File: src/rtl/demux_1_to_4_reg_pkg.sv
// Shared definitions for the registered 1-to-4 operand demultiplexer:
// lane indices, lane count and the per-slot state encoding.
package demux_1_to_4_reg_pkg;

    localparam int unsigned NUM_LANES = 4;
    localparam int unsigned LANE_W    = 2;

    localparam logic [LANE_W-1:0] LANE_A = 2'b00;
    localparam logic [LANE_W-1:0] LANE_B = 2'b01;
    localparam logic [LANE_W-1:0] LANE_C = 2'b10;
    localparam logic [LANE_W-1:0] LANE_D = 2'b11;

    typedef enum logic {
        SLOT_EMPTY = 1'b0,
        SLOT_FULL  = 1'b1
    } slot_state_t;

endpackage : demux_1_to_4_reg_pkg

File: src/rtl/demux_out_slot.sv
// One-entry output register slice for a single lane, with a wrapping
// counter of completed output handshakes.
module demux_out_slot
    import demux_1_to_4_reg_pkg::*;
#(
    parameter int unsigned N     = 32,
    parameter int unsigned CNT_W = 8
) (
    input  logic             clk,
    input  logic             rst_n,
    input  logic             load,
    input  logic [N-1:0]     din,
    output logic             valid,
    input  logic             ready,
    output logic [N-1:0]     dout,
    output logic [CNT_W-1:0] cnt
);

    slot_state_t      state_r;
    slot_state_t      state_next_s;
    logic [N-1:0]     data_r;
    logic [CNT_W-1:0] cnt_r;
    logic             drain_s;

    assign drain_s = (state_r == SLOT_FULL) & ready;

    // Next-state logic; a drain and a load in the same cycle keep the slot full.
    always_comb begin
        state_next_s = state_r;
        case (state_r)
            SLOT_EMPTY: begin
                if (load) begin
                    state_next_s = SLOT_FULL;
                end else begin
                    state_next_s = SLOT_EMPTY;
                end
            end
            SLOT_FULL: begin
                if (drain_s & ~load) begin
                    state_next_s = SLOT_EMPTY;
                end else begin
                    state_next_s = SLOT_FULL;
                end
            end
            default: begin
                state_next_s = SLOT_EMPTY;
            end
        endcase
    end

    // Slot state, held data and handshake counter; reset discards held data.
    always_ff @(posedge clk) begin
        if (!rst_n) begin
            state_r <= SLOT_EMPTY;
            data_r  <= {N{1'b0}};
            cnt_r   <= {CNT_W{1'b0}};
        end else begin
            state_r <= state_next_s;
            if (load) begin
                data_r <= din;
            end
            if (drain_s) begin
                cnt_r <= cnt_r + {{(CNT_W-1){1'b0}}, 1'b1};
            end
        end
    end

    assign valid = (state_r == SLOT_FULL);
    assign dout  = data_r;
    assign cnt   = cnt_r;

endmodule : demux_out_slot

File: src/rtl/demux_1_to_4_reg.sv
// Registered 1-to-4 stream demultiplexer: routes an N-bit operand to one of
// four valid/ready lanes, each backed by a one-entry slot and transfer counter.
module demux_1_to_4_reg
    import demux_1_to_4_reg_pkg::*;
#(
    parameter int unsigned N     = 32,
    parameter int unsigned CNT_W = 8
) (
    input  logic                       clk,
    input  logic                       rst_n,
    input  logic                       in_valid,
    output logic                       in_ready,
    input  logic [LANE_W-1:0]          in_sel,
    input  logic [N-1:0]               in_data,
    output logic [NUM_LANES-1:0]       out_valid,
    input  logic [NUM_LANES-1:0]       out_ready,
    output logic [N-1:0]               out_a,
    output logic [N-1:0]               out_b,
    output logic [N-1:0]               out_c,
    output logic [N-1:0]               out_d,
    output logic [NUM_LANES*CNT_W-1:0] xfer_cnt,
    output logic                       idle
);

    logic [NUM_LANES-1:0] load_s;
    logic [N-1:0]         dout_s [NUM_LANES];
    logic [CNT_W-1:0]     cnt_s  [NUM_LANES];

    // Only the selected lane can stall the input; a draining slot can reload.
    assign in_ready = rst_n & (~out_valid[in_sel] | out_ready[in_sel]);

    for (genvar k = 0; k < NUM_LANES; k++) begin : g_lane
        assign load_s[k] = in_valid & in_ready & (in_sel == LANE_W'(k));

        demux_out_slot #(
            .N     (N),
            .CNT_W (CNT_W)
        ) u_slot (
            .clk   (clk),
            .rst_n (rst_n),
            .load  (load_s[k]),
            .din   (in_data),
            .valid (out_valid[k]),
            .ready (out_ready[k]),
            .dout  (dout_s[k]),
            .cnt   (cnt_s[k])
        );

        assign xfer_cnt[k*CNT_W +: CNT_W] = cnt_s[k];
    end

    assign out_a = dout_s[LANE_A];
    assign out_b = dout_s[LANE_B];
    assign out_c = dout_s[LANE_C];
    assign out_d = dout_s[LANE_D];
    assign idle  = ~|out_valid;

endmodule : demux_1_to_4_reg
File: config.mk
export PLATFORM = asap7
export DESIGN_NAME = demux_1_to_4_reg
export DESIGN_NICKNAME = d
export VERILOG_FILES = /design/src/rtl/demux_1_to_4_reg_pkg.sv /design/src/rtl/demux_out_slot.sv /design/src/rtl/demux_1_to_4_reg.sv
export SDC_FILE = /design/constraint.sdc
export NUM_CORES = 1
export LEC_CHECK = 0
export BUFFER_PORTS_ARGS = -buffer_cell BUFx2_ASAP7_75t_R
export CAP_MARGIN = 20
export CORE_AREA = 2 2 17 14.3
export CORNER = BC
export CTS_CLUSTER_SIZE = 30
export DETAILED_ROUTE_END_ITERATION = 10
export DIE_AREA = 0 0 19 16.3
export PLACE_DENSITY = 0.82
export SYNTH_ARGS = -nofsm -noshare
export SYNTH_HDL_FRONTEND = slang
export SYNTH_SLANG_ARGS = --single-unit
export TNS_END_PERCENT = 20
File: constraint.sdc
# times in ps, capacitances in fF
create_clock -name clk -period 211 [get_ports clk]
set_clock_uncertainty 10 [all_clocks]
set_input_delay 0 -clock clk [delete_from_list [all_inputs] [get_ports clk]]
set_output_delay 0 -clock clk [all_outputs]
set_load 1 [all_outputs]
==> impl_metrics.json <==
{
  "status": "finished, final reports clean",
  "cts.sinks": 164,
  "slew_viol_final": 0,
  "gp_congestion": 0.5597,
  "syn_to_final_growth_pct": 41.29,
  "holdCritPathClass": "primary input to flop",
  "period_minus_slack_ps": 202.7,
  "yosys_most_used_dff": "DFFHQNx1",
  "initial_core_util_pct": 53.05,
  "worst-path-max-fanout": 4,
  "ant_nets": 0,
  "fp-row-count": 44,
  "p_comb_share_pct": 10.5,
  "ios": 207,
  "critPathKind": "flop to primary output",
  "cts_tree": "done",
  "wl_m2_um": 902,
  "cp.required_ps": 201,
  "avgSynthCellArea_um2": 0.1236,
  "grt_max_degree": 85,
  "regToRegSetupSlack_ps": 11,
  "diodes": 0,
  "yosys_warnings": 1,
  "max_freq_ghz": 4.933,
  "async_reset_ff_share_pct": 0,
  "drc": 0,
  "core_area_um2": 177.1,
  "setup_viol": 0,
  "finalHoldViolCount": 0,
  "p_per_area_nw_per_um2": 21430,
  "firstDrtPassIters": 4,
  "crit_path_end_kind": "primary output",
  "wire_per_inst_um": 2.241,
  "synth_top_cell_area_share_pct": 50.91,
  "critPathArrivalTime_ps": 193,
  "seq_area_frac_synth_pct": 50.91,
  "vdd_drop_max_mv": 10.28,
  "switching_power_mw": 0.6527,
  "netlist-cell-type-count": 22,
  "syn_inst": 760,
  "seq_power_share_pct": 43.4,
  "clk_pin_slew_worst_paths_ps": 13,
  "dr_total_vias": 8651,
  "finalNetCount": 1223,
  "dieArea_um2": 309.7,
  "track_usage_pct": 10.77,
  "insertion_delay_ps": 63,
  "cts-root-buf": "BUFx4",
  "p_clk_share_pct": 46.1,
  "grt.overflow.total": 0,
  "hold_ws_ps": 2.767,
  "h-tree-depth": 4,
  "die_height_um": 16.30,
  "grt_first_pass_wirelength_um": 4251,
  "ys_top_cells_by_area": "DFFHQNx1 (51%), AND3x1 (14%), AO21x1 (12%)",
  "synth_seq_cells": 164,
  "drt_iter0_drc": 253,
  "io_buffers": 206,
  "rsz0062_at_grt": "false",
  "final_area_um2": 132.7,
  "startpoint_type": "flop",
  "mostFrequentLayoutCell": "BUFx2",
  "post-route-period-util_pct": 96.08,
  "tns_ps": 0,
  "slew-limit-headroom_pct": 60.67,
  "drv_cap": 0,
  "synth.cell_area_um2": 93.94,
  "dp_hpwl_um": 1767,
  "p_sw_share_pct": 22.95,
  "yosys.area.top_type": "DFFHQNx1",
  "tightest_slew_ps": 125.9,
  "dr_wl_m4_um": 504,
  "place_area_um2": 109.5,
  "layout_setup_ws_ps": 8.271,
  "fp.dieW_um": 19,
  "final_cell_mix": "BUFx2 (431), INVx1 (170), DFFHQNx1 (164)",
  "cts_resized": 0,
  "intPower_mw": 2.192,
  "grt_pass1_vias": 7950,
  "route.m3.wl_um": 1341,
  "vias_per_cell": 6.743,
  "cts_buffers": 17,
  "routed_wl_um": 2875,
  "dp_slack_ps": 25.49,
  "synth_nets": 801,
  "clockBufferDepth": 2,
  "p_leak_nw": 91.33,
  "drive_gt1_share_pct": 43.93
}
-- layout make-up --
cell class / instances / area [µm²]
Clock inverter: 7 / 0.7582
Clock buffer: 25 / 5.817
Inverter: 170 / 7.436
Sequential cell: 164 / 47.82
Fill cell: 755 / 44.34
Tap cell: 88 / 2.566
Multi-Input combinational cell: 377 / 34.54
Timing Repair Buffer: 452 / 33.78
-- worst paths after layout --
path / startpoint / end / cells past startpoint
worst min register to register: g_lane[2].u_slot.cnt[6] / g_lane[2].u_slot.cnt[7] / 2
worst max-delay path: g_lane[1].u_slot.valid / in_ready / 4
worst max register to register: g_lane[1].u_slot.valid / g_lane[1].u_slot.dout[21] / 7
worst min-delay path: out_ready[3] / g_lane[3].u_slot.valid / 7
-- cells by family after synthesis --
logic type | after synthesis | share of synthesized area [%]
buffers and inverters | 219 | 12.32
AND/OR/NAND/NOR | 215 | 20.41
flip-flops | 164 | 50.91
AO/OA/AOI/OAI | 153 | 14.82
XOR/XNOR | 9 | 1.537
-- synth_stat cells (5+ instances only) --
cell type  instances
AND2x2            10
AND3x1           149
AO21x1           132
BUFx2             32
BUFx3             10
DFFHQNx1         164
INVx1            170
NAND2x1            8
OA21x2             5
OAI21x1           12
OR2x2             10
OR3x1             13
OR4x1             12
XNOR2x2            9
-- per-stage QoR --
step	total power, mW	cells	util (%)
after floorplan	1.393	760	-
after global placement	1.478	1023	61.84
after detailed placement	1.479	1023	61.84
after CTS	2.833	1268	74.32
after global routing	2.894	1283	74.96
final	2.844	1283	74.96
-- flip-flops by register name (all words and copies together), names as in the netlist --
register and count:
g_lane.u_slot.dout 128, g_lane.u_slot.cnt 32, g_lane.u_slot.valid 4
-- power groups by stage --
stage | Clock [mW] | Combinational, mW | Sequential, mW
floorplan | 0 | 0.124 | 1.27
global placement | 0 | 0.208 | 1.27
detailed placement | 0 | 0.208 | 1.27
CTS | 1.31 | 0.289 | 1.23
global route | 1.35 | 0.313 | 1.23
finish | 1.31 | 0.300 | 1.23
-- what timing repair did --
item	CTS	global route
endpoints found under the setup margin	0	1
endpoints found under the hold margin	164	22
hold buffers	213	13
setup buffers	0	2
-- critical path, stage by stage (launching register included) --
cell,delay [ps]
DFFHQNx1,46
OR3x1,24
OA211x2,28
OA21x2,18
BUFx2,15
-- metal layers --
metal / GRT usage, % / share of wire [%] / vias to the layer above
M7: 0 / 0 / -
M6: 0 / 0 / 2
M5: 3.082 / 4.4 / 2
M4: 7.096 / 18 / 128
M3: 21.25 / 47 / 841
M2: 21.25 / 31 / 4402
M1: - / - / 3276
(Power assumes the default switching activity.)
